### config.mk
export PLATFORM = asap7
export DESIGN_NAME = lift5_call_panel_flat
export DESIGN_NICKNAME = d
export VERILOG_FILES = /design/src/rtl/lift5_call_panel_if.sv /design/src/rtl/lift5_call_panel.sv /design/src/flat_wrapper.sv
export SDC_FILE = /design/constraint.sdc
export NUM_CORES = 1
export LEC_CHECK = 0
export BUFFER_PORTS_ARGS = -buffer_cell BUFx4_ASAP7_75t_R
export CORE_MARGIN = 1
export CORE_UTILIZATION = 58
export CORNER = TC
export CTS_BUF_LIST = BUFx16f_ASAP7_75t_R
export DETAILED_ROUTE_END_ITERATION = 10
export PLACE_DENSITY = 0.77
export REMOVE_ABC_BUFFERS = 1
export SETUP_SLACK_MARGIN = 30.0
export SYNTH_ARGS = -nofsm -noshare
export SYNTH_HDL_FRONTEND = slang
export SYNTH_SLANG_ARGS = --single-unit
### constraint.sdc
# times in ps, capacitances in fF
create_clock -name clk -period 330 [get_ports clk]
set_clock_uncertainty 15 [all_clocks]
set_input_delay 82.5 -clock clk [delete_from_list [all_inputs] [get_ports clk]]
set_output_delay 82.5 -clock clk [all_outputs]
set_load 5 [all_outputs]
### src/rtl/lift5_call_panel_if.sv
// Request-side bus between the call panel and its environment: raw buttons and
// car floor in, request pulses and lamps out.
interface lift5_call_panel_if;
  logic [4:0] btn;
  logic [2:0] floor;
  logic       ra;
  logic       rb;
  logic       rc;
  logic       rd;
  logic       re;
  logic [4:0] lamp;
  logic       busy;

  modport master (
    output btn, floor,
    input  ra, rb, rc, rd, re, lamp, busy
  );

  modport slave (
    input  btn, floor,
    output ra, rb, rc, rd, re, lamp, busy
  );
endinterface

### src/rtl/lift5_call_panel.sv
// Five-floor call panel: debounces buttons into request pulses, retires calls
// once the car has dwelt at a floor, and periodically re-issues pending calls.
module lift5_call_panel #(
  parameter int DEBOUNCE = 4,
  parameter int DWELL    = 2,
  parameter int RETRY    = 64
) (
  input  logic                clk,
  input  logic                rst,
  lift5_call_panel_if.slave   bus
);
  localparam int DB_W = (DEBOUNCE < 2) ? 1 : $clog2(DEBOUNCE);
  localparam int DW_W = $clog2(DWELL + 1);
  localparam int RT_W = $clog2(RETRY);

  logic [4:0] press;

  for (genvar gi = 0; gi < 5; gi++) begin : g_btn
    logic            sync1_q, sync1_d;
    logic            sync2_q, sync2_d;
    logic            deb_q, deb_d;
    logic            deb_prev_q, deb_prev_d;
    logic [DB_W-1:0] cnt_q, cnt_d;

    always_comb begin
      sync1_d    = bus.btn[gi];
      sync2_d    = sync1_q;
      deb_prev_d = deb_q;
      deb_d      = deb_q;
      cnt_d      = '0;
      if (sync2_q != deb_q) begin
        if (cnt_q == DB_W'(DEBOUNCE - 1)) begin
          deb_d = sync2_q;
        end else begin
          cnt_d = cnt_q + DB_W'(1);
        end
      end
    end

    always_ff @(posedge clk or negedge rst) begin
      if (!rst) begin
        sync1_q    <= 1'b0;
        sync2_q    <= 1'b0;
        deb_q      <= 1'b0;
        deb_prev_q <= 1'b0;
        cnt_q      <= '0;
      end else begin
        sync1_q    <= sync1_d;
        sync2_q    <= sync2_d;
        deb_q      <= deb_d;
        deb_prev_q <= deb_prev_d;
        cnt_q      <= cnt_d;
      end
    end

    assign press[gi] = deb_q & ~deb_prev_q;
  end

  logic [2:0]      floor_prev_q, floor_prev_d;
  logic [DW_W-1:0] run_q, run_d;
  logic [RT_W-1:0] rt_q, rt_d;
  logic [4:0]      pend_q, pend_d;
  logic [4:0]      req_q, req_d;
  logic            busy_q, busy_d;
  logic [4:0]      clr;
  logic            new_stay;
  logic            wrap;

  always_comb begin
    floor_prev_d = bus.floor;
    new_stay     = (bus.floor != floor_prev_q);
    // run_d counts edges in the current stay, so the first sample of a stay is 1
    if (new_stay) begin
      run_d = DW_W'(1);
    end else if (run_q == DW_W'(DWELL)) begin
      run_d = run_q;
    end else begin
      run_d = run_q + DW_W'(1);
    end

    clr = '0;
    for (int i = 0; i < 5; i++) begin
      if (bus.floor == 3'(i) && run_d == DW_W'(DWELL) &&
          (new_stay || run_q != DW_W'(DWELL))) begin
        clr[i] = 1'b1;
      end
    end

    wrap = (rt_q == RT_W'(RETRY - 1));
    rt_d = wrap ? '0 : rt_q + RT_W'(1);

    // a press always wins over a same-cycle arrival clear
    pend_d = press | (pend_q & ~clr);
    req_d  = (press & (~pend_q | clr)) | ({5{wrap}} & pend_q);
    busy_d = |pend_d;
  end

  always_ff @(posedge clk or negedge rst) begin
    if (!rst) begin
      floor_prev_q <= '0;
      run_q        <= '0;
      rt_q         <= '0;
      pend_q       <= '0;
      req_q        <= '0;
      busy_q       <= 1'b0;
    end else begin
      floor_prev_q <= floor_prev_d;
      run_q        <= run_d;
      rt_q         <= rt_d;
      pend_q       <= pend_d;
      req_q        <= req_d;
      busy_q       <= busy_d;
    end
  end

  assign bus.ra   = req_q[0];
  assign bus.rb   = req_q[1];
  assign bus.rc   = req_q[2];
  assign bus.rd   = req_q[3];
  assign bus.re   = req_q[4];
  assign bus.lamp = pend_q;
  assign bus.busy = busy_q;
endmodule

### src/flat_wrapper.sv
// flat-port wrapper written by rule: the top's interface ports become plain ports
module lift5_call_panel_flat 
#(
  parameter int DEBOUNCE = 4,
  parameter int DWELL    = 2,
  parameter int RETRY    = 64
)
  (clk, rst, bus_btn, bus_floor, bus_ra, bus_rb, bus_rc, bus_rd, bus_re, bus_lamp, bus_busy);
  lift5_call_panel_if bus_i ();
  input  logic clk;
  input  logic rst;
  input wire logic [$bits(bus_i.btn)-1:0] bus_btn;
  input wire logic [$bits(bus_i.floor)-1:0] bus_floor;
  output wire logic [$bits(bus_i.ra)-1:0] bus_ra;
  output wire logic [$bits(bus_i.rb)-1:0] bus_rb;
  output wire logic [$bits(bus_i.rc)-1:0] bus_rc;
  output wire logic [$bits(bus_i.rd)-1:0] bus_rd;
  output wire logic [$bits(bus_i.re)-1:0] bus_re;
  output wire logic [$bits(bus_i.lamp)-1:0] bus_lamp;
  output wire logic [$bits(bus_i.busy)-1:0] bus_busy;
  assign bus_i.btn = bus_btn;
  assign bus_i.floor = bus_floor;
  assign bus_ra = bus_i.ra;
  assign bus_rb = bus_i.rb;
  assign bus_rc = bus_i.rc;
  assign bus_rd = bus_i.rd;
  assign bus_re = bus_i.re;
  assign bus_lamp = bus_i.lamp;
  assign bus_busy = bus_i.busy;
  lift5_call_panel #(.DEBOUNCE(DEBOUNCE), .DWELL(DWELL), .RETRY(RETRY)) u_core (.clk(clk), .rst(rst), .bus(bus_i));
endmodule
### Word level (Yosys, flattened, before mapping)

Cells that the tools add are included.

| operators by class | value |
|---|---|
| $add $sub $neg | 7 |
| multipliers | 0 |
| divide/modulo/power cells | 0 |
| $lt $le $gt $ge | 0 |
| equal/unequal tests | 19 |
| shifts and indexed selects | 0 |
| mux-type cells | 18 |
| bitwise gates (word level) | 18 |
| reduce and logical (&&, ||, !) cells | 18 |

Operators with widths:

| cell | number |
|---|---|
| two-way mux 2 bit | 12 |
| AND 5 bit | 3 |
| bitwise OR 5 bit | 3 |
| equality test 2 bit (second input constant) | 7 |
| adder 2 x 1 -> 2 bit (second input constant) | 6 |
| logical AND 1 bit | 10 |
| NOT 5 bit | 2 |
| AND reduction 2 bit | 5 |
| adder 6 x 1 -> 6 bit (second input constant) | 1 |
| equality test 3 x 2 -> 1 bit (second input constant) | 2 |
| equality test 6 bit (second input constant) | 1 |
| two-way mux 6 bit | 1 |
| AND 1 bit | 5 |
| two-way mux 1 bit | 5 |
| inequality test 1 bit | 5 |
| NOT 1 bit | 5 |
| OR reduction 5 bit | 1 |
| equality test 3 x 1 -> 1 bit (second input constant) | 1 |
| equality test 3 bit (second input constant) | 1 |
| logical NOT 3 bit | 1 |
| inequality test 3 bit | 1 |
| inequality test 2 bit (second input constant) | 1 |
| logical OR 1 bit | 1 |

| storage, ports and cells | value |
|---|---|
| flip-flop bits (word level) | 52 |
| bits in latches | 0 |
| bits in writable memories | 0 |
| bits in read-only memories | 0 |
| bits of input ports | 10 |
| output and inout bits | 11 |
| memories | 0 |

### Logic depth before layout (Yosys ltp)

Gate-level depths: netlist (run 1).

| depth | value |
|---|---|
| depth after elaboration | 11 |
| gate-level depth with buffers | 5 |
| depth with buffers taken out | 5 |

### Least setup slack after synthesis (run 1)

Ideal clock, no wire load.

| timing path | value |
|---|---|
| kind | input to register |
| from | input port bus_floor[1] |
| to | register u_core.busy_q, in the netlist u_core.bus.busy |
| library setup time | 8.1 ps |
| arrival | 237.2 ps |
| slack | 69.7 ps |
| stages | 5 |
| path buffers | 0 |
| cell sequence | XOR2x1 > AND3x4 > AND4x2 > OAI22x1 > OR5x2 |

| on the way | value |
|---|---|
| longest elaborated chain between the ends | 10 |

RTL lines:

| element | RTL line | text |
|---|---|---|
| start: declaration | flat_wrapper.sv:13 | `input wire logic [$bits(bus_i.floor)-1:0] bus_floor;` |
| inequality test 3 bit | lift5_call_panel.sv:71 | `new_stay = (bus.floor != floor_prev_q);` |
| two-way mux 2 bit | lift5_call_panel.sv:73 | `if (new_stay) begin` |
| equality test 2 bit | lift5_call_panel.sv:83 | `if (bus.floor == 3'(i) && run_d == DW_W'(DWELL) &&` |
| logical AND 1 bit | lift5_call_panel.sv:83 |  |
| logical AND 1 bit (*) | lift5_call_panel.sv:83 |  |
| two-way mux 1 bit (*) | lift5_call_panel.sv:83 |  |
| NOT 5 bit (*) | lift5_call_panel.sv:93 | `pend_d = press \| (pend_q & ~clr);` |
| AND 5 bit (*) | lift5_call_panel.sv:93 |  |
| bitwise OR 5 bit (*) | lift5_call_panel.sv:93 |  |
| named net u_core.pend_d[1] | lift5_call_panel.sv:62 | `logic [4:0] pend_q, pend_d;` |
| OR reduction 5 bit (*) | lift5_call_panel.sv:95 | `busy_d = \|pend_d;` |
| named net u_core.busy_d | lift5_call_panel.sv:64 | `logic busy_q, busy_d;` |
| end signal: assignment | lift5_call_panel.sv:112 | `busy_q <= busy_d;` |
| end: declaration | lift5_call_panel.sv:64 |  |

The timed path passes the listed nets; every way through them passes the cells marked *.
A chain may end at the register's enable or synchronous reset.

### Final worst setup path (run 1)

| timing path | value |
|---|---|
| from | register u_core.pend_q[2], in the netlist u_core.bus.lamp[2] |
| to | output port bus_lamp[2] |

RTL lines:

| element | RTL line | text |
|---|---|---|
| start: declaration | lift5_call_panel.sv:62 |  |
| start signal: assignment | lift5_call_panel.sv:110 | `pend_q <= pend_d;` |
| end: declaration | flat_wrapper.sv:19 | `output wire logic [$bits(bus_i.lamp)-1:0] bus_lamp;` |

No word-level cell between the ends.

==> flow_metrics.tcl, run 1 <==
set metrics [dict create \
    status "finished, final reports clean" \
    setup_viol 0 \
    ir_drop_v 0.00500 \
    crit_required_ps 233 \
    critPathKind "reg -> out" \
    nNetsFinal 249 \
    syn2layout_area_growth_pct 25.2 \
    rows 26 \
    yosysWarnings 1 \
    cts_setup_buffers 0 \
    grt_pass1_wl_um 653 \
    drv_slew 0 \
    clock.fmax_mhz 3880 \
    ioPinCount 21 \
    synth_area_um2 30.1 \
    end_kind "output port" \
    period_share_pct 78.1 \
    p_per_area_nw_per_um2 14900 \
    coreArea_um2 50.0 \
    tightest_slew_ps 134 \
    cap_viol_max_count 0 \
    rsz0062_at_grt "false" \
    cts_hold_buf 0 \
    finalWorstPathRequiredPeriod_ps 258 \
    synth_cell_types 22 \
    synth_seq_area_share_pct 65.5 \
    cts_tree "built" \
    drtIter0Drc 36 \
    power_leakage_nw 25.3 \
    switching_share_pct 29.3 \
    setup_ws_ps 72.1 \
    die_x_um 9.20 \
    start_util_pct 60.1 \
    seqPwrFrac_pct 44.4 \
    dieArea_um2 84.7 \
    hold_slack_ps 30.5 \
    viasPerCell 5.45 \
    final_cell_mix "52 x DFFASRHQNx1, 52 x TIEHIx1, 31 x INVx1" \
    critPathMaxFanout 3 \
    path_clk_slew_ps 12 \
    grt_max_degree 53 \
    fin_setup_tns_ps 0 \
    pre_cts_slack_ps 34.1 \
    die_h_um 9.20 \
    clkPwrFrac_pct 31.0 \
    syn_inst 161 \
    switchingPower_mw 0.164 \
    grt_pass1_vias 1527 \
    power_mw 0.561 \
    route.detailed.wl_per_inst_um 1.29 \
    drtPass1Iterations 2 \
    grt_usage_pct 5.90 \
    fin_area_um2 37.6 \
    place_inst 284 \
    clockBufferDepth 2 \
    maxSlewHeadroom_pct 58.2 \
    overflow 0 \
    diodes 0 \
    root_buffer "BUFx16f" \
    cts_resized 0 \
    dpl.hpwl_um 276 \
    drcViolationCount 0 \
    drive_gt1_share_pct 27.5 \
    final_core_util_pct 75.2 \
    htreeDepth 2 \
    antenna_left 0 \
    arrival_ps 160 \
    syn_area_per_cell_um2 0.187 \
    clk_latency_ps 40 \
    wirelength_um 378 \
    cellInternalPower_mw 0.397 \
    p_comb_share_pct 24.6 \
    port_buffers 20 \
    gp_congestion 0.530 \
    synth_seq_cells 52 \
    setup.worst_path.start_class "flop" \
    final_cells 292 \
    min_path_type "reg -> reg" \
    final_hold_viol_count 0 \
    placed_area_um2 35.9 \
    vias 1591 \
    cts_buffers 5 \
    cts_sinks 52 \
]
==> state kept, by name (all words and copies together) (netlist names) <==
signal,flops
u_core.req_q,5
u_core.rt_q,6
u_core.bus.busy,1
u_core.g_btn.cnt_q,10
u_core.g_btn.sync1_q,5
u_core.g_btn.deb_prev_d,5
u_core.bus.lamp,5
u_core.g_btn.sync2_q,5
u_core.floor_prev_q,3
u_core.run_q,2
u_core.g_btn.deb_prev_q,5
==> synth_stat cells (all sizes together) <==
master	count	share of area, %
OAI21	3	1.2
AOI21	6	2.3
INV	31	4.5
AND3	2	0.97
AND2	13	3.8
XOR2	17	9.2
AO21	3	0.87
OR5	1	0.44
DFFASRHQN	52	66
OR3	2	0.58
NOR2	13	3.8
AO32	4	1.6
OA211	1	0.39
AND4	4	1.5
XNOR2	1	0.53
TIEHI	1	0.15
OR2	2	0.58
OA21	2	0.68
OAI22	3	1.5
==> power groups by stage <==
stage | registers [mW] | clock network [mW] | logic (mW)
2_1_floorplan | 0.248 | 0 | 0.117
3_3_place_gp | 0.252 | 0 | 0.135
3_5_place_dp | 0.253 | 0 | 0.137
4_1_cts | 0.250 | 0.175 | 0.138
5_1_grt | 0.252 | 0.179 | 0.146
6_report | 0.249 | 0.174 | 0.138
==> worst paths after layout <==
check                                             startpoint                                    to  slack, ps  cells past startpoint
max                             u_core.bus.lamp[2]$_DFF_PN0_                           bus_lamp[2]         72                      2
min                        u_core.g_btn[0].sync1_q$_DFF_PN0_     u_core.g_btn[0].sync2_q$_DFF_PN0_         30                      1
max reg2reg                         u_core.rt_q[0]$_DFF_PN0_             u_core.req_q[3]$_DFF_PN0_         75                      4
max in group asynchronous                                rst  u_core.g_btn[1].deb_prev_q$_DFF_PN0_        215                      1
min in group asynchronous                                rst     u_core.g_btn[1].sync1_q$_DFF_PN0_         45                      1
min reg2reg                u_core.g_btn[0].sync1_q$_DFF_PN0_     u_core.g_btn[0].sync2_q$_DFF_PN0_         30                      1
==> logic make-up (layout without fill, tap and decap cells) <==
logic type | count (synthesis) | after routing | synth area share, %
xor gates and xnor gates | 18 | 18 | 9.74
AOI/OAI and AO/OA | 22 | 22 | 8.43
buffers and inverters | 31 | 59 | 4.51
and+or+nand+nor | 37 | 37 | 11.6
DFF | 52 | 52 | 65.5
other | 1 | 52 | 0.145
==> area by class of cell <==
cell class | count | area (µm²)
inverter | 31 | 1.36
multi-input combinational | 77 | 8.97
tap | 52 | 1.52
clock inverter | 3 | 0.175
timing repair buffer | 20 | 2.04
fill | 241 | 12.4
sequential | 52 | 19.7
clock buffer | 5 | 1.60
tie | 52 | 2.27
==> routing by layer <==
| layer | GRT usage [%] | routed length, µm | up-vias |
|---|---|---|---|
| M5 | 1.49 | 7 | 0 |
| M4 | 1.95 | 26 | 11 |
| M6 | 0 | 0 | 0 |
| M7 | 0 | 0 | - |
| M2 | 13.1 | 140 | 913 |
| M3 | 12.3 | 203 | 69 |
| M1 | - | - | 598 |
==> critical path: stages, from the launching register on <==
cell and delay (ps):
DFFASRHQNx1 69, INVx1 19, BUFx4 32
(Power assumes the default switching activity.)
==> run 2, diff against run 1 <==
Clock period 330 ps to 240 ps, I/O delays scaled along.
==> flow_metrics.tcl, run 2 (synthesis gave the netlist of run 1 again) <==
set metrics [dict create \
    status "complete, but fails checks" \
    violations "setup timing" \
    route.detailed.wl_per_inst_um 1.36 \
    start_util_pct 60.1 \
    slowest_delay_ps 60 \
    drcViolationCount 0 \
    clk_latency_ps 41 \
    drive_gt1_share_pct 34.0 \
    rsz0062_at_grt "true" \
    antenna_left 0 \
    ir_drop_v 0.00511 \
    viasPerCell 5.26 \
    arrival_ps 263 \
    grt_util_m4_pct 3.04 \
    period_share_pct 101 \
    placed_area_um2 37.1 \
    overflow 0 \
    rr_startpoint "u_core.floor_prev_q[1]$_DFF_PN0_" \
    cts_sinks 52 \
    tightest_slew_ps 122 \
    htreeDepth 2 \
    r2r-end "u_core.bus.busy$_DFF_PN0_" \
    wirelength_um 426 \
    cap_viol_max_count 0 \
    switching_share_pct 29.1 \
    r2r_cells 5 \
    coreArea_um2 50.0 \
    seqPwrFrac_pct 43.6 \
    final_cell_mix "52 x DFFASRHQNx1, 52 x TIEHIx1, 31 x INVx1" \
    min_path_type "in -> reg" \
    maxSlewHeadroom_pct 61.8 \
    use_m3_pct 14.3 \
    clock.fmax_mhz 4120 \
    hold_path_depth 1 \
    finalWorstPathRequiredPeriod_ps 243 \
    switchingPower_mw 0.229 \
    rows 26 \
    drtPass1Iterations 4 \
    setup.worst_path.start_class "flop" \
    cts_tree "built" \
    power_mw 0.786 \
    clockBufferDepth 2 \
    regMostFlops "u_core.g_btn.cnt_q" \
    nNetsFinal 271 \
    diodes 0 \
    critPathKind "reg -> reg" \
    path_clk_slew_ps 12 \
    die_h_um 9.20 \
    path_cells "XOR2x1, AND3x4, AND4x2, OAI22x1, OR5x2" \
    cellInternalPower_mw 0.557 \
    grt_max_degree 53 \
    die_x_um 9.20 \
    cts_buffers 5 \
    vias 1651 \
    clkPwrFrac_pct 29.9 \
    fillers 220 \
    largest_registers "u_core.g_btn.cnt_q x10, u_core.rt_q x6" \
    gp_congestion 0.532 \
    ioPinCount 21 \
    p_comb_share_pct 26.5 \
    grt_pass1_wl_um 723 \
    setup_viol 1 \
    largest_reg_flops 10 \
    fin_area_um2 40.1 \
    end_kind "flop" \
    grt_usage_pct 6.67 \
    m2_usage_pct 13.2 \
    grt_pass1_vias 1678 \
    gr-max-usage-layer "M3" \
    critPathMaxFanout 6 \
    drtIter0Drc 32 \
    dieArea_um2 84.7 \
    port_buffers 20 \
    holdPathEnd "u_core.g_btn[4].sync1_q$_DFF_PN0_" \
    drv_slew 0 \
    crit_required_ps 260 \
    cp_slowest_cell "DFFASRHQNx1" \
    hp-start "bus_btn[4]" \
    power_leakage_nw 30.6 \
    root_buffer "BUFx16f" \
    syn2layout_area_growth_pct 33.4 \
    r2r_setup_slack_ps -3 \
    setup_ws_ps -2.66 \
    final_hold_viol_count 0 \
    dpl.hpwl_um 304 \
    p_per_area_nw_per_um2 19600 \
]
[run 2: cell count changes in the layout (fill, tap and decap cells not counted), sizes merged]
cell,before,now
BUF,25,47
[run 2: layout make-up]
cell class | instances | area, µm² | area share [%]
Tap cell | 52 | 1.52 | 3.78
Clock buffer | 5 | 1.60 | 4.00
Timing Repair Buffer | 42 | 4.42 | 11.0
Sequential cell | 52 | 19.7 | 49.1
Clock inverter | 3 | 0.146 | 0.363
Inverter | 31 | 1.39 | 3.45
Tie cell | 52 | 2.27 | 5.67
Multi-Input combinational cell | 77 | 9.08 | 22.6
[run 2: worst max-delay path by stage]
| stage | start | endpoint | slack, ps | cells past startpoint |
|---|---|---|---|---|
| after floorplan | u_core.floor_prev_q[1]$_DFF_PN0_ | u_core.bus.busy$_DFF_PN0_ | -1 | 5 |
| after global placement | bus_floor[1] | u_core.bus.busy$_DFF_PN0_ | -26 | 6 |
| after detailed placement | bus_floor[1] | u_core.bus.busy$_DFF_PN0_ | -29 | 6 |
| after CTS | u_core.floor_prev_q[2]$_DFF_PN0_ | u_core.bus.busy$_DFF_PN0_ | -5 | 5 |
| after global routing | u_core.floor_prev_q[2]$_DFF_PN0_ | u_core.bus.busy$_DFF_PN0_ | -8 | 5 |
| final | u_core.floor_prev_q[1]$_DFF_PN0_ | u_core.bus.busy$_DFF_PN0_ | -3 | 5 |
[run 2: routing by layer]
metal	wire, µm	up-vias
M1	-	642
M2	135	931
M3	245	65
M4	34	13
M5	11	0
M6	0	0
M7	0	-
[run 2: power by group through the flow]
stage | clock network, mW | logic (mW) | registers, mW
after floorplan | 0 | 0.160 | 0.341
after global placement | 0 | 0.192 | 0.346
after detailed placement | 0 | 0.195 | 0.347
after CTS | 0.237 | 0.206 | 0.343
after global routing | 0.243 | 0.218 | 0.346
final | 0.235 | 0.208 | 0.343
[run 2: what timing repair did]
action / in CTS / in global routing
setup endpoints to repair: 18 / 17
gates cloned: 0 / 0
setup buffers: 6 / 2
hold buffers: 0 / 0
gates resized for setup: 20 / 3
pin swaps: 13 / 8
[run 2: per-stage QoR]
| stage | setup WS [ps] | setup TNS (ps) | cells | utilization (%) | hold slack, ps |
|---|---|---|---|---|---|
| final | -2.66 | -2.66 | 314 | 80.2 | 12.9 |
| after global placement | -25.7 | -78.6 | 298 | 74.2 | 31.8 |
| after CTS | -4.57 | -4.57 | 312 | 79.7 | 13.2 |
| after detailed placement | -29.0 | -88.7 | 298 | 74.2 | 32.3 |
| after floorplan | -1.25 | -1.25 | 212 | - | 23.8 |
| after global routing | -7.84 | -10.6 | 314 | 80.2 | 11.2 |
[run 2: critical path: cells and delay by family, from the launching register on]
family | cells | cell delay [ps]
XOR/XNOR | 1 | 25
AO/OA/AOI/OAI | 1 | 14
AND/OR/NAND/NOR | 3 | 123
flip-flops | 1 | 60
==> run 3, diff against run 2 <==
Settings changed: TNS_END_PERCENT set to 20.
==> flow_metrics.tcl, run 3 (synthesis gave the netlist of run 1 again) <==
set metrics [dict create \
    root_buffer "BUFx16f" \
    cts_tree "built" \
    grt_pass1_vias 1644 \
    final_hold_viol_count 0 \
    gp_congestion 0.532 \
    period_share_pct 101 \
    die_x_um 9.20 \
    final_cells 307 \
    arrival_ps 264 \
    drive_gt1_share_pct 32.2 \
    ir_drop_v 0.00508 \
    dpl.hpwl_um 304 \
    seqPwrFrac_pct 43.9 \
    status "complete, but fails checks" \
    place_inst 298 \
    cellInternalPower_mw 0.554 \
    r2r-end "u_core.bus.busy$_DFF_PN0_" \
    violations "setup timing" \
    overflow 0 \
    clock.fmax_mhz 4110 \
    holdPathEnd "u_core.g_btn[3].sync1_q$_DFF_PN0_" \
    switchingPower_mw 0.228 \
    diodes 0 \
    regMostFlops "u_core.g_btn.cnt_q" \
    min_path_type "in -> reg" \
    wirelength_um 418 \
    tightest_slew_ps 119 \
    vias 1651 \
    clkPwrFrac_pct 30.1 \
    critPathMaxFanout 6 \
    grt_max_degree 53 \
    syn2layout_area_growth_pct 31.3 \
    drtIter0Drc 36 \
    viasPerCell 5.38 \
    cts_buffers 5 \
    grt_pass1_wl_um 713 \
    end_kind "flop" \
    crit_required_ps 260 \
    finalWorstPathRequiredPeriod_ps 243 \
    drcViolationCount 0 \
    fin_area_um2 39.5 \
    port_buffers 20 \
    placed_area_um2 37.1 \
    final_cell_mix "52 x DFFASRHQNx1, 52 x TIEHIx1, 31 x INVx1" \
    clk_latency_ps 41 \
    pre_cts_slack_ps -29.0 \
    hp-start "bus_btn[3]" \
    ioPinCount 21 \
    coreArea_um2 50.0 \
    power_leakage_nw 29.2 \
    switching_share_pct 29.2 \
    r2r_setup_slack_ps -3 \
    cts_hold_buf 0 \
    setup_viol 1 \
    clockBufferDepth 2 \
    p_comb_share_pct 26.0 \
    rsz0062_at_grt "true" \
    drv_slew 0 \
    critPathKind "reg -> reg" \
    setup.worst_path.start_class "flop" \
    setup_ws_ps -3.32 \
    path_clk_slew_ps 11 \
    r2r_cells 5 \
    die_h_um 9.20 \
    nNetsFinal 264 \
    p_per_area_nw_per_um2 19800 \
    rr_startpoint "u_core.floor_prev_q[1]$_DFF_PN0_" \
    drtPass1Iterations 3 \
    htreeDepth 2 \
    cts_sinks 52 \
    dieArea_um2 84.7 \
    antenna_left 0 \
    largest_reg_flops 10 \
    fin_setup_tns_ps -3.32 \
    hold_path_depth 1 \
    maxSlewHeadroom_pct 62.8 \
    power_mw 0.782 \
    start_util_pct 60.1 \
    rows 26 \
    cap_viol_max_count 0 \
    largest_registers "u_core.g_btn.cnt_q x10, u_core.rt_q x6" \
    grt_usage_pct 6.57 \
    route.detailed.wl_per_inst_um 1.36 \
]
[run 3: changes by cell type in the layout (fill, tap and decap cells not counted), sizes merged]
cell	previous run	this run
BUF	47	40
[run 3: worst max-delay path by stage]
| stage | cells after the start | slack (ps) | from | to |
|---|---|---|---|---|
| floorplan | 5 | -1 | u_core.floor_prev_q[1]$_DFF_PN0_ | u_core.bus.busy$_DFF_PN0_ |
| global placement | 6 | -26 | bus_floor[1] | u_core.bus.busy$_DFF_PN0_ |
| detailed placement | 6 | -29 | bus_floor[1] | u_core.bus.busy$_DFF_PN0_ |
| CTS | 5 | -5 | u_core.floor_prev_q[2]$_DFF_PN0_ | u_core.bus.busy$_DFF_PN0_ |
| global route | 5 | -8 | u_core.floor_prev_q[2]$_DFF_PN0_ | u_core.bus.busy$_DFF_PN0_ |
| finish | 5 | -3 | u_core.floor_prev_q[1]$_DFF_PN0_ | u_core.bus.busy$_DFF_PN0_ |
[run 3: what timing repair did]
item                                   4_1_cts  5_1_grt
gates resized for setup                     20        2
setup endpoints to repair                   18       15
pin swaps                                   11       11
setup buffers                                1        0
endpoints found under the hold margin        0        0
[run 3: stage by stage]
stage / hold slack, ps / util [%]
final: 13.2 / 78.9
after global routing: 11.2 / 78.9
after CTS: 13.2 / 78.8
after detailed placement: 32.3 / 74.2
after global placement: 31.8 / 74.2
after floorplan: 23.8 / -
[run 3: final cells by class]
type	count	area, µm²
clock buffers	5	1.60
inverters	31	1.39
repair buffers	35	3.78
clock inverters	3	0.146
well taps	52	1.52
tie cells	52	2.27
flip-flops and latches	52	19.7
fillers	230	10.5
multi-input cells	77	9.08
[run 3: power by group through the flow]
| stage | registers [mW] | clock network, mW | logic, mW |
|---|---|---|---|
| floorplan | 0.341 | 0 | 0.160 |
| global placement | 0.346 | 0 | 0.192 |
| CTS | 0.343 | 0.237 | 0.202 |
| finish | 0.343 | 0.235 | 0.203 |
| global route | 0.347 | 0.244 | 0.213 |
| detailed placement | 0.347 | 0 | 0.195 |
[run 3: routing by layer]
| metal | wire length, µm | share of wire [%] | GRT usage, % |
|---|---|---|---|
| M6 | 0 | 0 | 0 |
| M2 | 141 | 34 | 13.2 |
| M4 | 34 | 8.1 | 3.04 |
| M5 | 11 | 2.6 | 2.04 |
| M3 | 231 | 55 | 13.8 |
| M7 | 0 | 0 | 0 |
[run 3: critical path: stages, from the launching register on]
cell	delay (ps)
DFFASRHQNx1	60
XOR2x1	25
AND3x4	33
AND4x2	37
OAI22x1	14
OR5x2	54
